**src/rtl/multicycle_main_control.sv**
```systemverilog
// Multi-cycle main control: Moore FSM sequencing FETCH/DECODE/EXEC/MEM/WB with a mem_ready handshake.
// Optional feature macro: ILLEGAL_OP_TRAP_EN (unsupported opcodes park the FSM in TRAP until reset).
module multicycle_main_control #(
    parameter int OPCODE_W = 6,
    parameter int ALUOP_W  = 2,
    parameter int STATE_W  = 4
) (
    input  logic                clk,
    input  logic                reset_n,
    input  logic [OPCODE_W-1:0] opcode,
    input  logic                mem_ready,
    output logic                pc_write,
    output logic                pc_write_cond,
    output logic [1:0]          pc_source,
    output logic                i_or_d,
    output logic                mem_read,
    output logic                mem_write,
    output logic                ir_write,
    output logic                reg_dst,
    output logic                mem_to_reg,
    output logic                reg_write,
    output logic                alu_src_a,
    output logic [1:0]          alu_src_b,
    output logic [ALUOP_W-1:0]  alu_op,
    output logic                illegal_op,
    output logic [STATE_W-1:0]  state_o
);

    typedef enum logic [STATE_W-1:0] {
        ST_IDLE     = STATE_W'(0),
        ST_FETCH    = STATE_W'(1),
        ST_DECODE   = STATE_W'(2),
        ST_MEM_ADDR = STATE_W'(3),
        ST_MEM_RD   = STATE_W'(4),
        ST_WB_LW    = STATE_W'(5),
        ST_MEM_WR   = STATE_W'(6),
        ST_EXEC_R   = STATE_W'(7),
        ST_WB_R     = STATE_W'(8),
        ST_EXEC_I   = STATE_W'(9),
        ST_WB_I     = STATE_W'(10),
        ST_BRANCH   = STATE_W'(11),
`ifdef ILLEGAL_OP_TRAP_EN
        ST_JUMP     = STATE_W'(12),
        ST_TRAP     = STATE_W'(13)
`else
        ST_JUMP     = STATE_W'(12)
`endif
    } state_t;

    typedef struct packed {
        logic               pc_write;
        logic               pc_write_cond;
        logic [1:0]         pc_source;
        logic               i_or_d;
        logic               mem_read;
        logic               mem_write;
        logic               ir_write;
        logic               reg_dst;
        logic               mem_to_reg;
        logic               reg_write;
        logic               alu_src_a;
        logic [1:0]         alu_src_b;
        logic [ALUOP_W-1:0] alu_op;
    } ctrl_t;

    localparam logic [OPCODE_W-1:0] OP_R    = OPCODE_W'(0);
    localparam logic [OPCODE_W-1:0] OP_J    = OPCODE_W'(2);
    localparam logic [OPCODE_W-1:0] OP_BEQ  = OPCODE_W'(4);
    localparam logic [OPCODE_W-1:0] OP_ADDI = OPCODE_W'(8);
    localparam logic [OPCODE_W-1:0] OP_LW   = OPCODE_W'(35);
    localparam logic [OPCODE_W-1:0] OP_SW   = OPCODE_W'(43);

    state_t state;
    state_t next_state;
    ctrl_t  ctrl;

    // Control word for a state; outputs are registered from the next state so they stay Moore.
    function automatic ctrl_t decode_ctrl(input state_t s);
        ctrl_t c;
        c = '0;
        case (s)
            ST_FETCH: begin
                c.mem_read  = 1'b1;
                c.ir_write  = 1'b1;
                c.alu_src_b = 2'b01;
                c.pc_write  = 1'b1;
            end
            ST_DECODE:   c.alu_src_b = 2'b11;
            ST_MEM_ADDR: begin
                c.alu_src_a = 1'b1;
                c.alu_src_b = 2'b10;
            end
            ST_MEM_RD: begin
                c.mem_read = 1'b1;
                c.i_or_d   = 1'b1;
            end
            ST_WB_LW: begin
                c.mem_to_reg = 1'b1;
                c.reg_write  = 1'b1;
            end
            ST_MEM_WR: begin
                c.mem_write = 1'b1;
                c.i_or_d    = 1'b1;
            end
            ST_EXEC_R: begin
                c.alu_src_a = 1'b1;
                c.alu_op    = ALUOP_W'(2'b10);
            end
            ST_WB_R: begin
                c.reg_dst   = 1'b1;
                c.reg_write = 1'b1;
            end
            ST_EXEC_I: begin
                c.alu_src_a = 1'b1;
                c.alu_src_b = 2'b10;
            end
            ST_WB_I:     c.reg_write = 1'b1;
            ST_BRANCH: begin
                c.alu_src_a     = 1'b1;
                c.alu_op        = ALUOP_W'(2'b01);
                c.pc_write_cond = 1'b1;
                c.pc_source     = 2'b01;
            end
            ST_JUMP: begin
                c.pc_write  = 1'b1;
                c.pc_source = 2'b10;
            end
            default:     c = '0;
        endcase
        return c;
    endfunction

    always_comb begin
        next_state = ST_FETCH;
        case (state)
            ST_IDLE:     next_state = ST_FETCH;
            ST_FETCH:    next_state = mem_ready ? ST_DECODE : ST_FETCH;
            ST_DECODE: begin
                if (opcode == OP_R)                          next_state = ST_EXEC_R;
                else if (opcode == OP_LW || opcode == OP_SW) next_state = ST_MEM_ADDR;
                else if (opcode == OP_BEQ)                   next_state = ST_BRANCH;
                else if (opcode == OP_ADDI)                  next_state = ST_EXEC_I;
                else if (opcode == OP_J)                     next_state = ST_JUMP;
`ifdef ILLEGAL_OP_TRAP_EN
                else                                         next_state = ST_TRAP;
`else
                else                                         next_state = ST_FETCH;
`endif
            end
            ST_MEM_ADDR: begin
                if (opcode == OP_SW)      next_state = ST_MEM_WR;
                else if (opcode == OP_LW) next_state = ST_MEM_RD;
                else                      next_state = ST_FETCH;
            end
            ST_MEM_RD:   next_state = mem_ready ? ST_WB_LW : ST_MEM_RD;
            ST_MEM_WR:   next_state = mem_ready ? ST_FETCH : ST_MEM_WR;
            ST_EXEC_R:   next_state = ST_WB_R;
            ST_EXEC_I:   next_state = ST_WB_I;
`ifdef ILLEGAL_OP_TRAP_EN
            ST_TRAP:     next_state = ST_TRAP;
`endif
            default:     next_state = ST_FETCH;
        endcase
    end

    always_ff @(posedge clk or negedge reset_n) begin
        if (!reset_n) begin
            state <= ST_IDLE;
            ctrl  <= '0;
        end else begin
            state <= next_state;
            ctrl  <= decode_ctrl(next_state);
        end
    end

`ifdef ILLEGAL_OP_TRAP_EN
    logic illegal_q;
    always_ff @(posedge clk or negedge reset_n) begin
        if (!reset_n) illegal_q <= 1'b0;
        else          illegal_q <= (next_state == ST_TRAP);
    end
    assign illegal_op = illegal_q;
`else
    assign illegal_op = 1'b0;
`endif

    assign pc_write      = ctrl.pc_write;
    assign pc_write_cond = ctrl.pc_write_cond;
    assign pc_source     = ctrl.pc_source;
    assign i_or_d        = ctrl.i_or_d;
    assign mem_read      = ctrl.mem_read;
    assign mem_write     = ctrl.mem_write;
    assign ir_write      = ctrl.ir_write;
    assign reg_dst       = ctrl.reg_dst;
    assign mem_to_reg    = ctrl.mem_to_reg;
    assign reg_write     = ctrl.reg_write;
    assign alu_src_a     = ctrl.alu_src_a;
    assign alu_src_b     = ctrl.alu_src_b;
    assign alu_op        = ctrl.alu_op;
    assign state_o       = state;

endmodule
```
**config.mk**
```make
export PLATFORM = asap7
export DESIGN_NAME = multicycle_main_control
export DESIGN_NICKNAME = d
export VERILOG_FILES = /design/src/rtl/multicycle_main_control.sv
export SDC_FILE = /design/constraint.sdc
export NUM_CORES = 1
export LEC_CHECK = 0
export BUFFER_PORTS_ARGS = -buffer_cell BUFx4_ASAP7_75t_R
export CAP_MARGIN = 20
export CORE_ASPECT_RATIO = 1.5
export CORE_MARGIN = 1
export CORE_UTILIZATION = 45
export CORNER = BC
export CTS_CLUSTER_DIAMETER = 15
export CTS_CLUSTER_SIZE = 12
export DETAILED_ROUTE_END_ITERATION = 12
export GPL_ROUTABILITY_DRIVEN = 0
export GPL_TIMING_DRIVEN = 0
export PLACE_DENSITY = 0.69
export SLEW_MARGIN = 20
export SYNTH_ARGS = -nofsm -noshare
export SYNTH_HDL_FRONTEND = slang
export SYNTH_SLANG_ARGS = --single-unit
```
**constraint.sdc**
```tcl
# times in ps, capacitances in fF
create_clock -name clk -period 400 [get_ports clk]
set_input_delay 60 -clock clk [delete_from_list [all_inputs] [get_ports clk]]
set_output_delay 60 -clock clk [all_outputs]
set_load 0.5 [all_outputs]
```
==> flow_summary.yaml, run 1 <==
setup_path:
  arrival_ps: 237
  reg2reg_from: "state_o[1]"
  r2r_slack_ps: 183
  critPathKind: "register to register"
  reg2reg_to: "pc_write"
  critPathRequiredTime_ps: 420
  cpMostUsedCell: "AND4x2"
  reg2regPathDepth: 7
  cp-start-kind: "register"
  crit_path_top_delay_cell: "DFFASRHQNx1"
  crit_chain: "INVx2 > AND4x2 > AO22x1 > OR3x1 > BUFx6f > AND4x2 > OR2x2"
  worst_setup_path_end_kind: "register"
  critical_path.max_fanout: 6
  slowest_delay_ps: 59
timing:
  hold_slack_ps: 27.1
  fin_ws_ps: 183
  worst_slew_pin_slew_ps: 63.3
  setup_viol: 0
  slew_viol_final: 0
  fmax_ghz: 4.60
  hold_viol: 0
  final.setup_skew_ps: 2.73
  finalCritPeriodShare: 0.543
  rsz0062_at_grt: "false"
  finalCriticalPeriod_ps: 217
  fin_setup_tns_ps: 0
  relSlewSlack: 0.802
logic_synthesis:
  synth-seq-area-share: 0.488
  ys_warn_count: 1
  syn_inst: 103
  netlist_area_um2: 14.0
  synth_adder_area_share: 0
  syn_area_per_cell_um2: 0.136
  synth-compound-area-share: 0.0897
  synth-xor-area-share: 0.0229
  synth_simple_gate_area_frac: 0.277
  yosysUniqueCellTypes: 29
  synth_comb_area_leader: "simple AND/OR/NAND/NOR gates"
  ys_seq_elements: 18
detailed_routing:
  route.detailed.drc: 0
  drt-pass1-iter-count: 3
  viasPerCell: 4.88
  top_layer_used: "M5"
  drt_iter0_markers: 2
  ant_nets: 0
  wl_m3_um: 132
  wl_per_cell_um: 1.16
  wl_um: 232
  vias: 975
  dr_wl_m4_um: 21
  wl_m2_um: 64
die:
  die_w_um: 6.55
  die_h_um: 8.83
  start_util: 0.481
  io_pins: 30
  core_area_um2: 29.0
  design.die.area_um2: 57.8
  core.rowCount: 24
grt:
  grt_pass1_vias: 1012
  grt_pass1_wl_um: 397
  grt_max_degree: 19
  grt_usage: 0.0545
  grt_overflow: 0
power_and_ir_drop:
  leakagePower_uw: 0.00998
  cellPowerDensity_mw_per_mm2: 12100
  ir_drop_mv: 4.03
  power_uw: 234
clocking:
  clk_path_buf_depth: 2
  cts_hold_buf: 0
  cts_setup_buffers: 0
  numCtsBuffers: 3
  htreeDepth: 1
  cts-root-buf: "BUFx2"
  cts_tree: "done"
  clk_pin_slew_ps: 22
  cts_resized: 0
  clk_latency_ps: 33
  clock_sinks: 18
placed_design:
  place_hpwl_um: 200
  dp_slack_ps: 151
  place_area_um2: 19.0
  io_buffers: 28
cells_and_area:
  n_fill_cell: 180
  fin_nets: 162
  area_growth_pct: 38.6
  n_antenna_cell: 0
  largest_register_ffs: 4
  drive_gt1_frac: 0.388
  final_area_um2: 19.4
status:
  outcome: "finished, final reports clean"
run:
  max-cap-violations: 0
min_path:
  worstHoldPathType: "input port to asynchronous set/reset pin"
cells in the final DEF (no fill, tap or decap), types with 2 or more instances in the layout:
master       synthesis  routed
NOR2x1               4       4
OA21x2               3       3
NAND2x1              3       3
BUFx4                0      28
XNOR2x2              2       2
AND2x2               4       4
OR4x1                3       3
OR3x1                4       4
DFFASRHQNx1         18      18
AND3x1              11      11
AND4x2               2       2
BUFx2                3       6
AND4x1               3       3
TIEHIx1              1      18
INVx1               20      20
INVx2                5       5
OR2x2                4       4
logic make-up after synthesis:
logic type      after synthesis
other cells                   2
simple gates                 41
compound gates               10
xor+xnor                      2
flops                        18
buf+inv                      30
critical path: cells and delay by family, from the launching register on:
kind                   cells  cell delay, ps
AOI/OAI and AO/OA          1              20
buffers and inverters      2              32
DFF                        1              59
and+or+nand+nor            4              91
power breakdown:
part           total [uW]  switching, uW  internal, uW
Clock                41.4           20.0          21.4
Combinational         110           44.2          65.6
Sequential           82.6           10.3          72.2
through the flow:
step,cells,utilization
after global placement,196,0.654
after global routing,200,0.667
final,200,0.667
after detailed placement,196,0.654
after floorplan,120,-
after CTS,200,0.667
layout make-up:
class                           instances  area [um2]  share of cell area
Buffer                                  5       0.452              0.0233
Sequential cell                        18        6.82               0.352
Tie cell                               19       0.831              0.0429
Multi-Input combinational cell         53        5.45               0.281
Clock buffer                            4       0.394              0.0203
Tap cell                               48        1.40              0.0722
Inverter                               25        1.17              0.0602
Timing Repair Buffer                   28        2.86               0.147
how the worst max path moves through the flow:
| stage | startpoint | to | slack, ps | cells past startpoint |
|---|---|---|---|---|
| floorplan | opcode[2] | mem_read | 176 | 7 |
| finish | state_o[1] | pc_write | 183 | 7 |
| global placement | opcode[2] | mem_read | 152 | 8 |
| global route | state_o[1] | pc_write | 178 | 7 |
| detailed placement | opcode[2] | mem_read | 151 | 8 |
| CTS | state_o[1] | pc_write | 185 | 7 |
cells in the mapped netlist:
library cell / instances / area, um2
AND3x1: 11 / 0.962
AO22x1: 1 / 0.131
BUFx6f: 1 / 0.146
AND4x1: 3 / 0.306
AND4x2: 2 / 0.233
INVx2: 5 / 0.292
AOI21x1: 1 / 0.117
OR4x1: 3 / 0.306
NOR3x1: 1 / 0.160
OR2x2: 4 / 0.350
AOI221x1: 1 / 0.204
NOR2x1: 4 / 0.350
NAND2x1: 3 / 0.262
OAI21x1: 1 / 0.117
AO21x1: 1 / 0.0875
INVx1: 20 / 0.875
AOI211x1: 1 / 0.175
BUFx3: 1 / 0.0875
BUFx2: 3 / 0.219
TIELOx1: 1 / 0.0437
XNOR2x2: 2 / 0.321
AND2x4: 1 / 0.146
AND3x2: 1 / 0.102
AND2x2: 4 / 0.350
OR3x1: 4 / 0.350
OA21x2: 3 / 0.306
TIEHIx1: 1 / 0.0437
AO32x1: 1 / 0.117
DFFASRHQNx1: 18 / 6.82
metal layers:
layer	track usage	up-vias
M4	0.0199	17
M1	-	404
M5	0.0337	0
M3	0.124	54
M2	0.0847	500
M6	0	0
M7	0	-
Power figures use the tool's default switching activity.
==> inputs of run 2 (changes only) <==
- PLACE_DENSITY: 0.69 -> 0.72
- clock period: 400 -> 180 ps (I/O delays scaled with it)
==> run 2 against run 1 <==
Net effect: the run now ends with negative setup slack unresolved; clock skew is 0.93 ps higher; global-route usage grew 0.46 points; worst setup slack got worse by 210 ps; clock power up 120%; sequential share of layout area fell by 2.4 points; cell count increased by 6.0%; die area is the same; final area rose by 7.2%; sequential power grew 110%; count of clock-buffer cells in the layout unchanged; register-to-register slack worse by 210 ps; hold slack worse by 21 ps.
==> flow_summary.yaml, run 2 (synthesis gave the netlist of run 1 again) <==
clocking:
  clk_pin_slew_ps: 23
  htreeDepth: 1
  clock_sinks: 18
  clk_latency_ps: 33
  cts_tree: "done"
  cts-root-buf: "BUFx2"
  numCtsBuffers: 3
  clk_path_buf_depth: 2
detailed_routing:
  ant_nets: 0
  route.detailed.drc: 0
  drt-pass1-iter-count: 3
  vias: 1099
  viasPerCell: 5.18
  wl_um: 263
  drt_iter0_markers: 14
  wl_per_cell_um: 1.24
setup_path:
  cpMostUsedCell: "INVx2"
  crit_chain: "INVx2 > AND3x4 > AO32x1 > NOR3x2 > INVx2 > AND3x1 > OR2x2"
  cp-start-kind: "register"
  slowest_delay_ps: 60
  worst_setup_path_end_kind: "register"
  arrival_ps: 223
  critical_path.max_fanout: 6
  crit_path_top_delay_cell: "DFFASRHQNx1"
  critPathRequiredTime_ps: 199
  reg2regPathDepth: 7
  critPathKind: "register to register"
cells_and_area:
  drive_gt1_frac: 0.470
  largest_register_ffs: 4
  n_antenna_cell: 0
  area_growth_pct: 48.6
  final_cell_mix: "28 x BUFx4, 18 x INVx1, 18 x DFFASRHQNx1, 18 x TIEHIx1, 13 x BUFx3"
  final_area_um2: 20.8
  fin_cells: 212
  final_common_cell: "BUFx4"
  fin_nets: 174
placed_design:
  place_area_um2: 19.1
  dp_slack_ps: -33.6
  post-place-cells: 196
  io_buffers: 28
  place_hpwl_um: 215
timing:
  finalCritPeriodShare: 1.13
  slew_viol_final: 0
  setup_viol: 12
  worst_slew_pin_slew_ps: 57.9
  fin_ws_ps: -24.1
  hold_viol: 0
  finalCriticalPeriod_ps: 204
  fmax_ghz: 4.90
  hold_slack_ps: 5.62
  final.setup_skew_ps: 3.66
  relSlewSlack: 0.819
  rsz0062_at_grt: "true"
grt:
  grt_pass1_vias: 1088
  grt_pass1_wl_um: 436
  grt_max_degree: 19
  grt_overflow: 0
  grt_usage: 0.0591
power_and_ir_drop:
  internal_power_uw: 371
  p_clk_frac: 0.167
  p_comb_frac: 0.514
  ir_drop_mv: 8.56
  leakagePower_uw: 0.0118
  cellPowerDensity_mw_per_mm2: 26400
  swShare: 0.325
  p_seq_frac: 0.319
  p_switching_uw: 179
status:
  violations: "negative setup slack"
  outcome: "complete, but fails checks"
min_path:
  worstHoldPathType: "input port to asynchronous set/reset pin"
die:
  core.rowCount: 24
  io_pins: 30
  design.die.area_um2: 57.8
  core_area_um2: 29.0
  die_w_um: 6.55
  start_util: 0.481
  die_h_um: 8.83
run:
  max-cap-violations: 0
[run 2: path summary, 6_finish.rpt]
path / from / endpoint / slack (ps)
worst min-delay path: reset_n / reg_write / 6
worst max register to register: state_o[2] / alu_src_b[1] / -24
max in group asynchronous: reset_n / alu_src_b[1] / 160
worst min register to register: state_o[1] / mem_to_reg / 66
min in group clk: mem_ready / mem_to_reg / 10
worst max-delay path: state_o[2] / alu_src_b[1] / -24
[run 2: layer usage]
layer	vias up	global-route usage	wire length, um
M1	427	-	-
M6	0	0	0
M5	0	0.0345	13
M3	58	0.143	156
M2	598	0.0880	75
M4	16	0.0162	18
M7	-	0	0
[run 2: power groups by stage]
stage          Combinational (uW)  Sequential, uW  Clock, uW
3_3_place_gp                  249             186          0
4_1_cts                       276             175       92.8
6_report                      282             175       91.8
2_1_floorplan                 168             184          0
3_5_place_dp                  252             187          0
5_1_grt                       294             177       96.6
[run 2: critical path, delay by kind of cell, from the launching register on]
kind	cells	cell delay [ps]
and+or+nand+nor	4	73
DFF	1	60
AOI/OAI and AO/OA	1	28
buffers and inverters	2	27
[run 2: what timing repair did]
action,in CTS,in global routing
gates cloned,0,0
pin swaps,10,4
setup buffers,9,4
endpoints found under the setup margin,12,12
hold buffers,1,0
hold endpoints to repair,18,0
gates resized for setup,4,2
[run 2: stage by stage]
stage | util | total power (uW) | TNS [ps]
global placement | 0.659 | 435 | -229
detailed placement | 0.659 | 439 | -257
floorplan | - | 351 | -106
finish | 0.715 | 550 | -175
global route | 0.715 | 567 | -204
CTS | 0.702 | 544 | -128
[run 2: area by class of cell]
cell class              instances  area [um2]
tie cells                      19       0.831
well taps                      48        1.40
plain buffers                   4       0.306
clock buffers                   4       0.394
repair buffers                 41        3.98
inverters                      25        1.20
flip-flops and latches         18        6.82
fillers                       160        8.27
multi-input cells              53        5.85
==> inputs of run 3 (changes only) <==
- CAP_MARGIN: 20 -> not set
- CORE_ASPECT_RATIO: 1.5 -> not set
==> run 3 against run 2 <==
Net effect: the run still ends with negative setup slack unresolved; first-iteration DRC count increased by 64%; core utilization fell by 3.4 points; critical path depth shrank 1; sequential power about the same; power is 5.9% lower; clock skew down 1.2 ps; count of clock-buffer cells in the layout down 1; wire length fell by 7.2%; die area decreased by 0.80%; critical endpoint is now pc_write.
==> flow_summary.yaml, run 3 (synthesis gave the netlist of run 1 again) <==
timing:
  hold_viol: 0
  setup_viol: 10
  fin_ws_ps: -17.9
  final.setup_skew_ps: 2.43
  fmax_ghz: 5.05
  worst_slew_pin_slew_ps: 53.1
  finalCritPeriodShare: 1.10
  finalCriticalPeriod_ps: 198
  relSlewSlack: 0.834
  rsz0062_at_grt: "true"
  slew_viol_final: 0
  hold_slack_ps: 6.95
run:
  max-cap-violations: 0
power_and_ir_drop:
  leakagePower_uw: 0.0116
  ir_drop_mv: 12.1
  cellPowerDensity_mw_per_mm2: 25500
cells_and_area:
  largest_register_ffs: 4
  fin_nets: 171
  final_common_cell: "BUFx4"
  final_cell_mix: "28 x BUFx4, 18 x INVx1, 18 x DFFASRHQNx1, 18 x TIEHIx1, 10 x AND3x1"
  fin_cells: 200
  area_growth_pct: 44.8
  n_antenna_cell: 0
  multiInputGateArea_um2: 5.79
  fin_util: 0.681
  drive_gt1_frac: 0.456
  n_fill_cell: 179
  register_area_um2: 6.82
detailed_routing:
  wl_per_cell_um: 1.22
  drt_iter0_markers: 23
  dr_wl_m4_um: 22
  route.detailed.drc: 0
  viasPerCell: 5.18
  wl_m2_um: 81
  drt-pass1-iter-count: 2
  wl_um: 244
  wl_m3_um: 126
  ant_nets: 0
  vias: 1036
setup_path:
  reg2reg_from: "state_o[1]"
  r2r_slack_ps: -18
  critical_path.max_fanout: 5
  cp-start-kind: "register"
  critPathRequiredTime_ps: 201
  worst_setup_path_end_kind: "register"
  arrival_ps: 219
  critPathKind: "register to register"
  reg2regPathDepth: 6
  reg2reg_to: "pc_write"
grt:
  grt_usage: 0.0545
  grt_max_degree: 19
  grt_pass1_vias: 1002
  grt_pass1_wl_um: 418
  grt_overflow: 0
placed_design:
  io_buffers: 28
  post-place-cells: 188
  place_hpwl_um: 196
clocking:
  htreeDepth: 1
  numCtsBuffers: 3
  clk_path_buf_depth: 2
  cts-root-buf: "BUFx2"
  cts_tree: "done"
  clk_latency_ps: 32
  clock_sinks: 18
  clk_pin_slew_ps: 21
die:
  die_w_um: 7.57
  core_area_um2: 29.7
  start_util: 0.470
  design.die.area_um2: 57.4
  io_pins: 30
  core.rowCount: 20
  die_h_um: 7.57
min_path:
  worstHoldPathType: "input port to asynchronous set/reset pin"
status:
  outcome: "complete, but fails checks"
  violations: "negative setup slack"
[run 3: layout make-up]
type / instances / area share
sequential: 18 / 0.337
buffer: 4 / 0.0180
timing repair buffer: 38 / 0.189
inverter: 25 / 0.0605
clock buffer: 3 / 0.0108
multi-input combinational: 53 / 0.286
tap: 40 / 0.0576
tie: 19 / 0.0410
[run 3: worst max path at each step]
stage	startpoint	endpoint	slack [ps]
5_1_grt	state_o[0]	mem_write	-24
6_report	state_o[1]	pc_write	-18
4_1_cts	state_o[0]	mem_write	-16
2_1_floorplan	state_o[1]	alu_src_b[0]	-18
3_3_place_gp	opcode[2]	mem_read	-32
3_5_place_dp	opcode[2]	mem_read	-33
[run 3: per-layer routing]
layer	part of all wire	vias to the layer above	GRT usage
M7	0	-	0
M6	0	0	0
M4	0.090	17	0.0121
M1	-	420	-
M5	0.057	0	0.0313
M2	0.33	540	0.110
M3	0.52	59	0.113
[run 3: critical path: stages (launching register included)]
cell and delay (ps):
DFFASRHQNx1 51, BUFx3 21, AND3x1 19, AO32x1 32, NOR3x2 16, AND4x2 30
OR2x2 16
[run 3: report_power, final]
group	internal, uW	switching (uW)	total (uW)
Sequential	161	15.2	176
Combinational	162	115	277
Clock	22.8	41.7	64.6
Total	346	172	517
[run 3: stage by stage]
stage	power, uW	setup slack [ps]	TNS (ps)	instance area, um2
after global routing	535	-23.9	-166	20.3
final	517	-17.9	-114	20.3
after CTS	511	-16.4	-87.5	20.0
after floorplan	351	-17.7	-106	14.9
after detailed placement	435	-33.4	-239	18.9
after global placement	434	-32.2	-230	18.9
[run 3: repair_timing]
action,in CTS,in global routing
hold buffers,1,0
gates resized for setup,6,2
pin swaps,7,4
setup buffers,7,2
hold endpoints to repair,18,0
endpoints found under the setup margin,12,11
